<file path="config.mk">
export PLATFORM = asap7
export DESIGN_NAME = baud_gen_frac
export DESIGN_NICKNAME = d
export VERILOG_FILES = /design/src/rtl/baud_gen_frac.sv
export SDC_FILE = /design/constraint.sdc
export NUM_CORES = 1
export LEC_CHECK = 0
export BUFFER_PORTS_ARGS = -buffer_cell BUFx4_ASAP7_75t_R
export CAP_MARGIN = 20
export CELL_PAD_IN_SITES_DETAIL_PLACEMENT = 0
export CELL_PAD_IN_SITES_GLOBAL_PLACEMENT = 1
export CORE_ASPECT_RATIO = 1.4
export CORE_MARGIN = 1
export CORE_UTILIZATION = 47
export CORNER = BC
export CTS_CLUSTER_DIAMETER = 10
export CTS_CLUSTER_SIZE = 30
export DETAILED_ROUTE_END_ITERATION = 10
export PLACE_DENSITY_LB_ADDON = 0.1
export SLEW_MARGIN = 20
export SYNTH_ARGS = -nofsm -noshare
export SYNTH_HDL_FRONTEND = slang
export SYNTH_SLANG_ARGS = --single-unit
</file>
<file path="constraint.sdc">
# times in ps, capacitances in fF
create_clock -name clk -period 460 [get_ports clk]
set_input_delay 46 -clock clk [delete_from_list [all_inputs] [get_ports clk]]
set_output_delay 46 -clock clk [all_outputs]
set_load 10 [all_outputs]
</file>
<file path="src/rtl/baud_gen_frac.sv">
// Fractional baud-rate generator: oversample, mid-bit and bit ticks from an
// integer + fractional divisor, with a shadow config applied on bit boundaries.
module baud_gen_frac #(
  parameter int unsigned DIV_W            = 16,
  parameter int unsigned FRAC_W           = 4,
  parameter int unsigned DEFAULT_DIV_INT  = 27,
  parameter int unsigned DEFAULT_DIV_FRAC = 2,
  parameter bit          DEFAULT_OSR8     = 1'b0
) (
  input  logic              clk,
  input  logic              reset,
  input  logic              enable,
  input  logic [DIV_W-1:0]  div_int,
  input  logic [FRAC_W-1:0] div_frac,
  input  logic              osr8,
  input  logic              cfg_load,
  input  logic              resync,
  output logic              oversample_tick,
  output logic              bit_tick,
  output logic              mid_tick,
  output logic              cfg_pending
);

  localparam int unsigned CW   = DIV_W + 1;
  localparam int unsigned OS_W = 4;

  logic [DIV_W-1:0]  a_int_q,  a_int_d,  s_int_q,  s_int_d;
  logic [FRAC_W-1:0] a_frac_q, a_frac_d, s_frac_q, s_frac_d;
  logic              a_osr8_q, a_osr8_d, s_osr8_q, s_osr8_d;
  logic              pending_q, pending_d;
  logic [CW-1:0]     cnt_q, cnt_d;
  logic [FRAC_W-1:0] acc_q, acc_d;
  logic              extra_q, extra_d;
  logic [OS_W-1:0]   os_q, os_d;
  logic              ov_q, ov_d, bit_q, bit_d, mid_q, mid_d;

  logic [DIV_W-1:0]  eff_int;
  logic [CW-1:0]     p_m1;
  logic [FRAC_W:0]   acc_sum;
  logic [OS_W-1:0]   os_last, os_mid;
  logic              at_last;
  logic              xfer;

  // Divisors below 2 cannot produce distinct tick cycles, so clamp them.
  assign eff_int = (a_int_q < DIV_W'(2)) ? DIV_W'(2) : a_int_q;
  assign p_m1    = {1'b0, eff_int} + CW'(extra_q) - CW'(1);
  assign acc_sum = {1'b0, acc_q} + {1'b0, a_frac_q};
  assign os_last = a_osr8_q ? OS_W'(7) : OS_W'(15);
  assign os_mid  = a_osr8_q ? OS_W'(3) : OS_W'(7);
  assign at_last = (os_q == os_last);

  always_comb begin
    a_int_d   = a_int_q;
    a_frac_d  = a_frac_q;
    a_osr8_d  = a_osr8_q;
    s_int_d   = s_int_q;
    s_frac_d  = s_frac_q;
    s_osr8_d  = s_osr8_q;
    cnt_d     = cnt_q;
    acc_d     = acc_q;
    extra_d   = extra_q;
    os_d      = os_q;
    ov_d      = 1'b0;
    bit_d     = 1'b0;
    mid_d     = 1'b0;
    xfer      = 1'b0;

    if (cfg_load) begin
      s_int_d  = div_int;
      s_frac_d = div_frac;
      s_osr8_d = osr8;
    end

    if (resync) begin
      cnt_d   = '0;
      acc_d   = '0;
      extra_d = 1'b0;
      os_d    = '0;
    end else if (!enable) begin
      cnt_d   = '0;
      acc_d   = '0;
      extra_d = 1'b0;
      os_d    = '0;
      xfer    = pending_q;
    end else if (cnt_q == p_m1) begin
      cnt_d            = '0;
      {extra_d, acc_d} = acc_sum;
      os_d             = at_last ? '0 : os_q + OS_W'(1);
      ov_d             = 1'b1;
      bit_d            = at_last;
      mid_d            = (os_q == os_mid);
      xfer             = at_last & pending_q;
    end else begin
      cnt_d = cnt_q + CW'(1);
    end

    // The old shadow moves to active before a coincident capture overwrites it.
    if (xfer) begin
      a_int_d  = s_int_q;
      a_frac_d = s_frac_q;
      a_osr8_d = s_osr8_q;
    end
    pending_d = cfg_load | (pending_q & ~xfer);
  end

  always_ff @(posedge clk or posedge reset) begin
    if (reset) begin
      a_int_q   <= DIV_W'(DEFAULT_DIV_INT);
      a_frac_q  <= FRAC_W'(DEFAULT_DIV_FRAC);
      a_osr8_q  <= DEFAULT_OSR8;
      s_int_q   <= DIV_W'(DEFAULT_DIV_INT);
      s_frac_q  <= FRAC_W'(DEFAULT_DIV_FRAC);
      s_osr8_q  <= DEFAULT_OSR8;
      pending_q <= 1'b0;
      cnt_q     <= '0;
      acc_q     <= '0;
      extra_q   <= 1'b0;
      os_q      <= '0;
      ov_q      <= 1'b0;
      bit_q     <= 1'b0;
      mid_q     <= 1'b0;
    end else begin
      a_int_q   <= a_int_d;
      a_frac_q  <= a_frac_d;
      a_osr8_q  <= a_osr8_d;
      s_int_q   <= s_int_d;
      s_frac_q  <= s_frac_d;
      s_osr8_q  <= s_osr8_d;
      pending_q <= pending_d;
      cnt_q     <= cnt_d;
      acc_q     <= acc_d;
      extra_q   <= extra_d;
      os_q      <= os_d;
      ov_q      <= ov_d;
      bit_q     <= bit_d;
      mid_q     <= mid_d;
    end
  end

  assign oversample_tick = ov_q;
  assign bit_tick        = bit_q;
  assign mid_tick        = mid_q;
  assign cfg_pending     = pending_q;

endmodule

</file>
* Word-level counts from Yosys, hierarchy flattened
Index checks and enable logic that the tools add are counted.
** Cells by class
- Bitwise gates (word level) :: 4
- Equal/unequal tests :: 4
- Magnitude comparators :: 1
- Add/subtract/negate cells :: 5
- Mux-type cells :: 28
** Operators by type and width (number)
- 17-bit two-way mux :: 3
- 4-bit two-way mux :: 8
- 16-bit by 1-bit adder with 17-bit output :: 1
- 17-bit by 1-bit adder with 17-bit output (second input constant) :: 1
- 17-bit equality test :: 1
- 17-bit by 1-bit subtractor with 17-bit output (second input constant) :: 1
- 16-bit by 2-bit < comparator with 1-bit output (second input constant) :: 1
- 16-bit two-way mux :: 1
- 1-bit two-way mux :: 15
- 4-bit by 4-bit adder with 5-bit output :: 1
- 4-bit by 1-bit adder with 4-bit output (second input constant) :: 1
- 4-bit by 3-bit equality test with 1-bit output :: 1
- 4-bit equality test :: 1
- 3-bit two-way mux :: 1
- 3-bit by 1-bit inequality test with 1-bit output (second input constant) :: 1
- 1-bit AND :: 2
- 1-bit NOT :: 1
- 1-bit bitwise OR :: 1
** Word-level totals
- Bits of input ports :: 26
- Register bits after elaboration :: 72

* Longest topological paths before layout
Gate-level depths: netlist of run 1.
- Word-level depth :: 11
- Gate-level depth with buffers :: 10

* Worst setup path before layout of run 1
No wires, ideal clock.
- Path type :: register to register
- Start :: register cnt_q[1]
- End :: register cnt_q[16]
- Stages on the path, launching flop included :: 10
- Path slack :: 157.7 ps
- Arrival time :: 287.8 ps
- Data required time :: 445.5 ps
- Path through :: DFFASRHQNx1 BUFx6f OR5x2 OR4x2 OR3x2 OR3x2 OR3x2 OR3x1 XOR2x2 AND2x4
** Between the ends
- Word-level cells in the longest chain between the ends :: 4
- Elaborated cells between the ends (all ways) :: 5
- Classes of those cells :: add/sub (1); eq/ne (1); mux (3)
** Ends and longest elaborated chain
- start, declared :: RTL line 31 : logic [CW-1:0] cnt_q, cnt_d;
- start signal, assigned :: RTL line 130 : cnt_q <= cnt_d;
- 17-bit by 1-bit adder with 17-bit output or 17-bit equality test (tied branches) :: RTL line 94, 85
- 17-bit two-way mux (*) :: RTL line 85 : end else if (cnt_q == p_m1) begin
- 17-bit two-way mux (*) :: RTL line 79 : end else if (!enable) begin
- 17-bit two-way mux (*) :: RTL line 74 : if (resync) begin
- named net cnt_d[16] :: RTL line 31
The timed path passes the listed nets; every way through them passes the cells marked *.
A chain may end at the register's enable or synchronous reset.

* Worst setup path after layout of run 1
- Start :: register a_int_q[7]
- End :: register a_int_q[9]
** Between the ends
- Word-level cells in the longest chain between the ends :: 8
** Ends and longest elaborated chain
- start, declared :: RTL line 27 : logic [DIV_W-1:0] a_int_q, a_int_d, s_int_q, s_int_d;
- start signal, assigned :: RTL line 108 : a_int_q <= DIV_W'(DEFAULT_DIV_INT);
- start signal, assigned :: RTL line 123 : a_int_q <= a_int_d;
- 16-bit by 2-bit < comparator with 1-bit output :: RTL line 45 : assign eff_int = (a_int_q < DIV_W'(2)) ? DIV_W'(2) : a_int_q;
- 16-bit two-way mux (*) :: RTL line 45
- 16-bit by 1-bit adder with 17-bit output (*) :: RTL line 46 : assign p_m1 = {1'b0, eff_int} + CW'(extra_q) - CW'(1);
- 17-bit by 1-bit subtractor with 17-bit output (*) :: RTL line 46
- 17-bit equality test (*) :: RTL line 85
- 1-bit two-way mux (*) :: RTL line 85
- 1-bit two-way mux (*) :: RTL line 79
- 1-bit two-way mux (*) :: RTL line 74
Mark *: on every way between the ends. The rest lies on a longest branch, timed or not.

==> impl_metrics.yaml, run 1 <==
critical_path:
  cp_max_fo: 25
  crit_type: "flip-flop to flip-flop"
  worstPathCellList: "AND4x2, AND4x2, OA21x2, OA31x2, AND5x2, AND3x4, NAND2x1, BUFx3, AOI211x1"
  path_buf_inv: 1
  cp.arrival_ps: 397
  critical-path-max-stage-delay_ps: 65
  cpMostUsedCell: "AND4x2"
  worst_setup_path_end_kind: "flip-flop"
  startpoint_type: "flip-flop"
  slowest_stage: "DFFASRHQNx1"
  crit_family: "simple AND/OR/NAND/NOR gates"
  worstPathRequired_ps: 493
clock_network:
  path_clk_slew_ps: 20
  cts_buffers: 9
  cts_hold_buffers: 0
  numClockSinks: 72
  cts_resized: 0
  cts-root-buf: "BUFx4"
  htreeDepth: 3
  cts_tree: "built"
  clock_path_buffers: 2
  postCtsSetupBuffers: 0
  clock_latency_ps: 48
timing:
  holdWs_ps: 14.8
  period_share_pct: 79.1
  finalSetupViolCount: 0
  maxSlewHeadroom_pct: 36.9
  fin_tns_setup_ps: 0
  rsz0062_at_grt: "no"
  hold_viol_final: 0
  max_slew.worst_pin.slew_ps: 202
  period_minus_slack_ps: 364
  fin_ws_ps: 96.0
  fin_skew_ps: 3.41
  timing.fmax_ghz: 2.75
  slew_violations: 0
floorplanning:
  die_area_um2: 204
  coreArea_um2: 148
  start_util_pct: 47.8
  die_w_um: 12.4
  die_h_um: 16.5
  rows: 53
  io_pins: 30
power:
  leakagePower_nw: 39.7
  peakVddDrop_mv: 2.32
  power.density_nw_per_um2: 7710
  p_total_mw: 0.610
layout:
  area_growth_syn_to_layout_pct: 12.2
  drive_above_1_share_pct: 31.8
  final_util_pct: 53.6
  final_net_count: 596
  diodes: 0
  fillers: 823
  multi_input_area_um2: 38.9
  design_area_um2: 79.2
  ff_latch_area_um2: 27.3
  final_cells: 681
global_routing:
  grt_pass1_vias: 4450
  grt_pass1_wl_um: 2140
  track_usage_pct: 8.12
  grt_max_degree: 52
  overflow: 0
logic_synthesis:
  yosys_warnings: 1
  yosysMostFrequentCell: "DFFASRHQNx1"
  async_flop_share_pct: 100
  netlist_area_um2: 70.5
  synth_ff_type: "DFFASRHQNx1"
  ys_seq_area_share_pct: 38.7
  synth_commonest_cells: "DFFASRHQNx1, AND3x1, NAND2x1, AND2x2, OA21x2"
  synthAdderAreaFrac_pct: 0.558
  yosys_register_bits: 72
  yosys.area.top_type: "DFFASRHQNx1"
  syn_inst: 489
  yosysUniqueCellTypes: 46
  syn_area_per_cell_um2: 0.144
  synth_compound_area_share_pct: 18.3
  synth_comb_area_leader: "simple AND/OR/NAND/NOR gates"
  synth_area_leaders: "DFFASRHQNx1, AND3x1, NAND2x1"
  synth_xor_xnor_area_share_pct: 5.23
  synth_top_area_share_pct: 38.7
  yosys.area_share.simple_pct: 31.0
drt:
  wl_per_cell_um: 1.94
  antenna_left: 0
  dr_total_vias: 4744
  firstDrtPassIters: 3
  drc_errors: 0
  totalWireLength_um: 1320
  vias_per_cell: 6.97
  drtIter0Drc: 93
hold_path:
  hold_path_class: "input port to flip-flop"
place:
  dp_slack_ps: 105
  place_inst: 665
  place_hpwl_um: 959
  gp_congestion: 0.563
  placed_area_um2: 77.3
  portBuffers: 29
flow_run:
  cap_violations: 0
outcome:
  outcome: "finished clean"
-- placed cells by master, fill, tap and decap left out, types with 4 or more instances in the layout --
| cell | n |
|---|---|
| OR3x1 | 9 |
| AOI211x1 | 21 |
| DFFASRHQNx1 | 72 |
| XOR2x2 | 10 |
| NAND2x1 | 50 |
| BUFx4 | 38 |
| OR2x2 | 8 |
| AND5x1 | 5 |
| AND3x1 | 51 |
| AND4x1 | 28 |
| AND2x2 | 31 |
| TIEHIx1 | 72 |
| AO21x2 | 4 |
| OA21x2 | 31 |
| AND3x2 | 6 |
| NOR2x1 | 4 |
| OAI21x1 | 4 |
| XNOR2x2 | 13 |
| AO21x1 | 28 |
| INVx1 | 28 |
| AO32x1 | 4 |
-- per-layer routing --
metal	GRT usage, %	routed length (um)
M2	17.9	530
M3	17.8	714
M4	1.78	57
M5	1.89	22
M6	0	0
M7	0	0
-- sequential cells by signal, indices dropped and copies added (netlist names) --
signal and count:
os_q 4, bit_tick 1, oversample_tick 1, mid_tick 1
a_int_q 16, cfg_pending 1, a_frac_q 4, a_osr8_q 1
s_osr8_q 1, cnt_q 17, s_int_q 16, acc_q 4
s_frac_q 4, extra_q 1
-- report_power, final --
part | internal, mW | switching (mW)
logic | 0.0949 | 0.0832
registers | 0.203 | 0.0457
clock network | 0.0926 | 0.0908
total | 0.390 | 0.220
-- cell type report --
type,instances,share of cell area [%]
well taps,106,3.90
flip-flops and latches,72,34.5
clock buffers,13,2.06
tie cells,72,3.98
multi-input cells,353,49.1
inverters,29,1.62
repair buffers,33,4.51
clock inverters,3,0.332
-- worst paths after layout --
| kind | start | end | slack, ps | depth (start not counted) |
|---|---|---|---|---|
| worst min-delay path | div_frac[3] | s_frac_q[3] | 15 | 2 |
| max in group asynchronous | reset | s_int_q[7] | 327 | 3 |
| worst min register to register | s_int_q[6] | s_int_q[6] | 48 | 2 |
| min in group asynchronous | reset | bit_tick | 40 | 2 |
| worst max register to register | a_int_q[7] | a_int_q[9] | 96 | 9 |
| worst max-delay path | a_int_q[7] | a_int_q[9] | 96 | 9 |
-- logic make-up (layout without fill, tap and decap cells) --
logic type                 count (synthesis)  in the layout
buffers and inverters                     63             78
and+or+nand+nor                          221            221
adders and majority gates                  3              3
xor gates and xnor gates                  23             23
AOI/OAI and AO/OA                        106            106
other                                      1             72
DFF                                       72             72
No activity file was read; power rests on OpenSTA's default activity.
==> inputs of run 2 (changes only) <==
- clock period: 460 -> 350 ps (I/O delays scaled with it)
==> run 2 against run 1 <==
  * Register-to-register slack worse by 71 ps
  * Power is 33% higher
  * Clock-buffer cell count stayed put
  * Cell count is 2.2% higher
  * Global-route usage is 0.090 points lower
  * Cell area is 1.4% higher
  * Clock power is 29% higher
  * Highest routed layer unchanged
==> impl_metrics.yaml, run 2 (synthesis gave the netlist of run 1 again) <==
clock_network:
  path_clk_slew_ps: 20
  clock_latency_ps: 48
  clock_path_buffers: 2
  cts-root-buf: "BUFx4"
  htreeDepth: 3
  cts_hold_buffers: 0
  numClockSinks: 72
  cts_buffers: 9
  cts_tree: "built"
  cts_resized: 0
  postCtsSetupBuffers: 0
layout:
  design_area_um2: 80.3
  area_growth_syn_to_layout_pct: 13.8
  top_regs: "cnt_q (17), a_int_q (16), s_int_q (16)"
  drive_above_1_share_pct: 33.6
  final_util_pct: 54.4
  final_cell_mix: "DFFASRHQNx1, TIEHIx1, AND3x1, NAND2x1, BUFx4"
  diodes: 0
  final_net_count: 611
  top_register: "cnt_q"
  fillers: 790
  final_cells: 696
  largest_register_ff_count: 17
floorplanning:
  coreArea_um2: 148
  die_w_um: 12.4
  die_h_um: 16.5
  start_util_pct: 47.8
  io_pins: 30
  die_area_um2: 204
  rows: 53
power:
  peakVddDrop_mv: 3.37
  p_total_mw: 0.809
  power.density_nw_per_um2: 10100
  leakagePower_nw: 41.0
drt:
  totalWireLength_um: 1280
  antenna_left: 0
  wl_per_cell_um: 1.83
  drc_errors: 0
  vias_per_cell: 6.89
  firstDrtPassIters: 4
  dr_total_vias: 4798
  drtIter0Drc: 102
timing:
  period_minus_slack_ps: 325
  finalSetupViolCount: 0
  timing.fmax_ghz: 3.07
  fin_ws_ps: 24.8
  period_share_pct: 92.9
  fin_skew_ps: 3.91
  rsz0062_at_grt: "no"
  holdWs_ps: 3.82
  maxSlewHeadroom_pct: 37.6
  hold_viol_final: 0
  max_slew.worst_pin.slew_ps: 200
  slew_violations: 0
  fin_tns_setup_ps: 0
place:
  place_hpwl_um: 963
  dp_slack_ps: 30.0
  portBuffers: 29
  placed_area_um2: 78.4
  gp_congestion: 0.585
  place_inst: 680
critical_path:
  r2r_cells: 8
  worstPathRequired_ps: 393
  path_buf_inv: 0
  cp_max_fo: 22
  slowest_stage: "DFFASRHQNx1"
  worstPathCellList: "AND5x2, NAND2x1, AND4x1, XNOR2x2, AND5x1, AND4x2, NOR2x2, AND2x2"
  reg2reg_to: "cnt_q[1]"
  crit_family: "simple AND/OR/NAND/NOR gates"
  worst_setup_path_end_kind: "flip-flop"
  critical-path-max-stage-delay_ps: 59
  reg2reg_from: "a_int_q[10]"
  cp.arrival_ps: 368
  reg2reg_slack_ps: 25
  startpoint_type: "flip-flop"
  crit_type: "flip-flop to flip-flop"
global_routing:
  track_usage_pct: 8.03
  grt_pass1_wl_um: 2120
  grt_max_degree: 53
  grt_pass1_vias: 4530
  overflow: 0
flow_run:
  cap_violations: 0
outcome:
  outcome: "finished clean"
hold_path:
  hold_path_class: "input port to flip-flop"
  min_to: "s_int_q[1]"
  hold_path.startpoint: "div_int[1]"
  whs_path_depth: 2
-- run 2: cell count changes in the layout (fill, tap and decap cells not counted), sizes merged --
cell  before  now
BUF       46   61
-- run 2: worst max path at each step --
stage / to / depth (start not counted) / start / slack [ps]
detailed placement: cnt_q[1] / 8 / a_int_q[8] / 30
global placement: cnt_q[1] / 8 / a_int_q[8] / 34
floorplan: cnt_q[16] / 9 / cnt_q[1] / 48
finish: cnt_q[1] / 8 / a_int_q[10] / 25
CTS: cnt_q[1] / 8 / a_int_q[8] / 25
global route: cnt_q[1] / 8 / a_int_q[10] / 16
-- run 2: power by group --
part	total [mW]	internal [mW]	switching [mW]
clock	0.236	0.122	0.114
sequential	0.308	0.267	0.0413
combinational	0.265	0.136	0.129
total	0.809	0.524	0.285
-- run 2: metal layers --
layer,GRT usage [%],wire (um)
M5,2.21,30
M6,0,0
M2,17.3,492
M3,17.5,678
M4,1.94,76
M7,0,0
-- run 2: area by class of cell --
| type | instances | area, um^2 | area share, % |
|---|---|---|---|
| inverters | 29 | 1.28 | 1.60 |
| well taps | 106 | 3.09 | 3.85 |
| flip-flops and latches | 72 | 27.3 | 34.0 |
| repair buffers | 48 | 4.68 | 5.83 |
| clock inverters | 3 | 0.262 | 0.327 |
| tie cells | 72 | 3.15 | 3.92 |
| multi-input cells | 353 | 38.9 | 48.4 |
| clock buffers | 13 | 1.63 | 2.03 |
-- run 2: worst reg2reg max path, stage delays in order (launching register included) --
cell         delay, ps
DFFASRHQNx1         59
AND5x2              40
NAND2x1             30
AND4x1              27
XNOR2x2             24
AND5x1              32
AND4x2              44
NOR2x2              37
AND2x2              29
==> inputs of run 3 (changes only) <==
- CORE_MARGIN: 1 -> not set
- REMOVE_ABC_BUFFERS: not set -> 1
==> run 3 against run 2 <==
  * Via count is 0.52% higher
  * Cell count is 0.14% higher
  * Power is 2.0% lower
  * Global-route usage is 0.25 points higher
  * Sequential power hardly changed
  * Utilization hardly changed
  * Non-clock buffer count is 1 higher
  * Worst setup slack worse by 3.1 ps
  * Register-to-register slack worse by 3 ps
  * Flip-flop and latch count stayed put
==> impl_metrics.yaml, run 3 (synthesis gave the netlist of run 1 again) <==
outcome:
  outcome: "finished clean"
clock_network:
  cts_buffers: 9
  postCtsSetupBuffers: 0
  cts_tree: "built"
  cts-root-buf: "BUFx4"
  cts_resized: 0
  htreeDepth: 3
  clock_latency_ps: 48
  cts_hold_buffers: 0
  clock_path_buffers: 2
  path_clk_slew_ps: 20
  numClockSinks: 72
critical_path:
  startpoint_type: "flip-flop"
  crit_type: "flip-flop to flip-flop"
  worstPathRequired_ps: 393
  cp_max_fo: 22
  cp.arrival_ps: 372
  worst_setup_path_end_kind: "flip-flop"
timing:
  max_slew.worst_pin.slew_ps: 125
  period_share_pct: 93.8
  fin_skew_ps: 3.74
  rsz0062_at_grt: "no"
  period_minus_slack_ps: 328
  hold_viol_final: 0
  slew_violations: 0
  finalSetupViolCount: 0
  maxSlewHeadroom_pct: 61.0
  timing.fmax_ghz: 3.05
  fin_tns_setup_ps: 0
power:
  p_seq_share_pct: 38.8
  p_switching_mw: 0.287
  power.density_nw_per_um2: 9880
  leakagePower_nw: 40.8
  combPwrFrac_pct: 33.6
  power_frac_clock_pct: 27.6
  p_int_mw: 0.506
  switching_share_pct: 36.2
  peakVddDrop_mv: 2.74
  p_total_mw: 0.793
place:
  gp_congestion: 0.580
  placed_area_um2: 78.5
  portBuffers: 29
  place_hpwl_um: 978
  place_inst: 681
drt:
  firstDrtPassIters: 3
  drc_errors: 0
  wl_per_cell_um: 1.89
  vias_per_cell: 6.92
  antenna_left: 0
  dr_total_vias: 4823
  drtIter0Drc: 121
  totalWireLength_um: 1320
layout:
  design_area_um2: 80.2
  top_register: "cnt_q"
  drive_above_1_share_pct: 33.7
  diodes: 0
  area_growth_syn_to_layout_pct: 13.7
  final_net_count: 612
  top_regs: "cnt_q (17), a_int_q (16), s_int_q (16)"
  final_util_pct: 54.4
  final_cells: 697
  largest_register_ff_count: 17
  final_cell_mix: "DFFASRHQNx1, TIEHIx1, AND3x1, NAND2x1, BUFx4"
global_routing:
  grt_util_m3_pct: 17.9
  use_m2_pct: 18.3
  grt_busiest_layer: "M2"
  grt_pass1_wl_um: 2160
  overflow: 0
  grt_util_m4_pct: 1.44
  grt_pass1_vias: 4563
  track_usage_pct: 8.28
  grt_max_degree: 43
floorplanning:
  die_w_um: 12.4
  coreArea_um2: 148
  die_area_um2: 204
  die_h_um: 16.5
  io_pins: 30
  start_util_pct: 47.8
  rows: 53
flow_run:
  cap_violations: 0
hold_path:
  hold_path_class: "input port to flip-flop"
==> run 3: metrics by stage <==
step                      worst slack, ps  hold slack, ps
final                                21.7            3.83
after detailed placement             27.6            48.8
after floorplan                      7.81            38.8
after global routing                 12.6            1.00
after global placement               31.9            48.6
after CTS                            25.3            3.04
==> run 3: critical path: stages (launching register included) <==
cell	delay (ps)
DFFASRHQNx1	58
AND4x2	38
AND4x2	38
OA21x2	22
OA31x2	24
AND5x2	31
AND4x2	43
NOR2x2	35
AO21x2	28
==> run 3: worst paths after layout <==
path,from,endpoint,slack [ps],depth (start not counted)
worst max-delay path,a_int_q[8],extra_q,22,8
worst min-delay path,div_int[13],s_int_q[13],4,2
worst max register to register,a_int_q[8],extra_q,22,8
worst min register to register,s_int_q[7],s_int_q[7],49,2
max in group asynchronous,reset,s_int_q[4],261,3
min in group asynchronous,reset,oversample_tick,16,2
==> run 3: power by group through the flow <==
stage / sequential [mW] / clock (mW) / combinational, mW
final: 0.308 / 0.219 / 0.267
after CTS: 0.308 / 0.222 / 0.266
after global placement: 0.313 / 0 / 0.264
after floorplan: 0.322 / 0 / 0.204
after detailed placement: 0.314 / 0 / 0.266
after global routing: 0.311 / 0.230 / 0.279
==> run 3: layout make-up <==
cell class	count	area, um^2
Fill cell	812	67.4
Tie cell	72	3.15
Tap cell	106	3.09
Clock buffer	12	1.40
Clock inverter	4	0.321
Timing Repair Buffer	49	4.83
Multi-Input combinational cell	353	38.9
Sequential cell	72	27.3
Inverter	29	1.28
==> run 3: routing by layer <==
metal	routed length, um	part of all wire [%]	vias up
M7	0	0	-
M6	0	0	0
M5	31	2.3	0
M4	55	4.2	26
M3	700	53	173
M2	533	40	2766
M1	-	-	1858
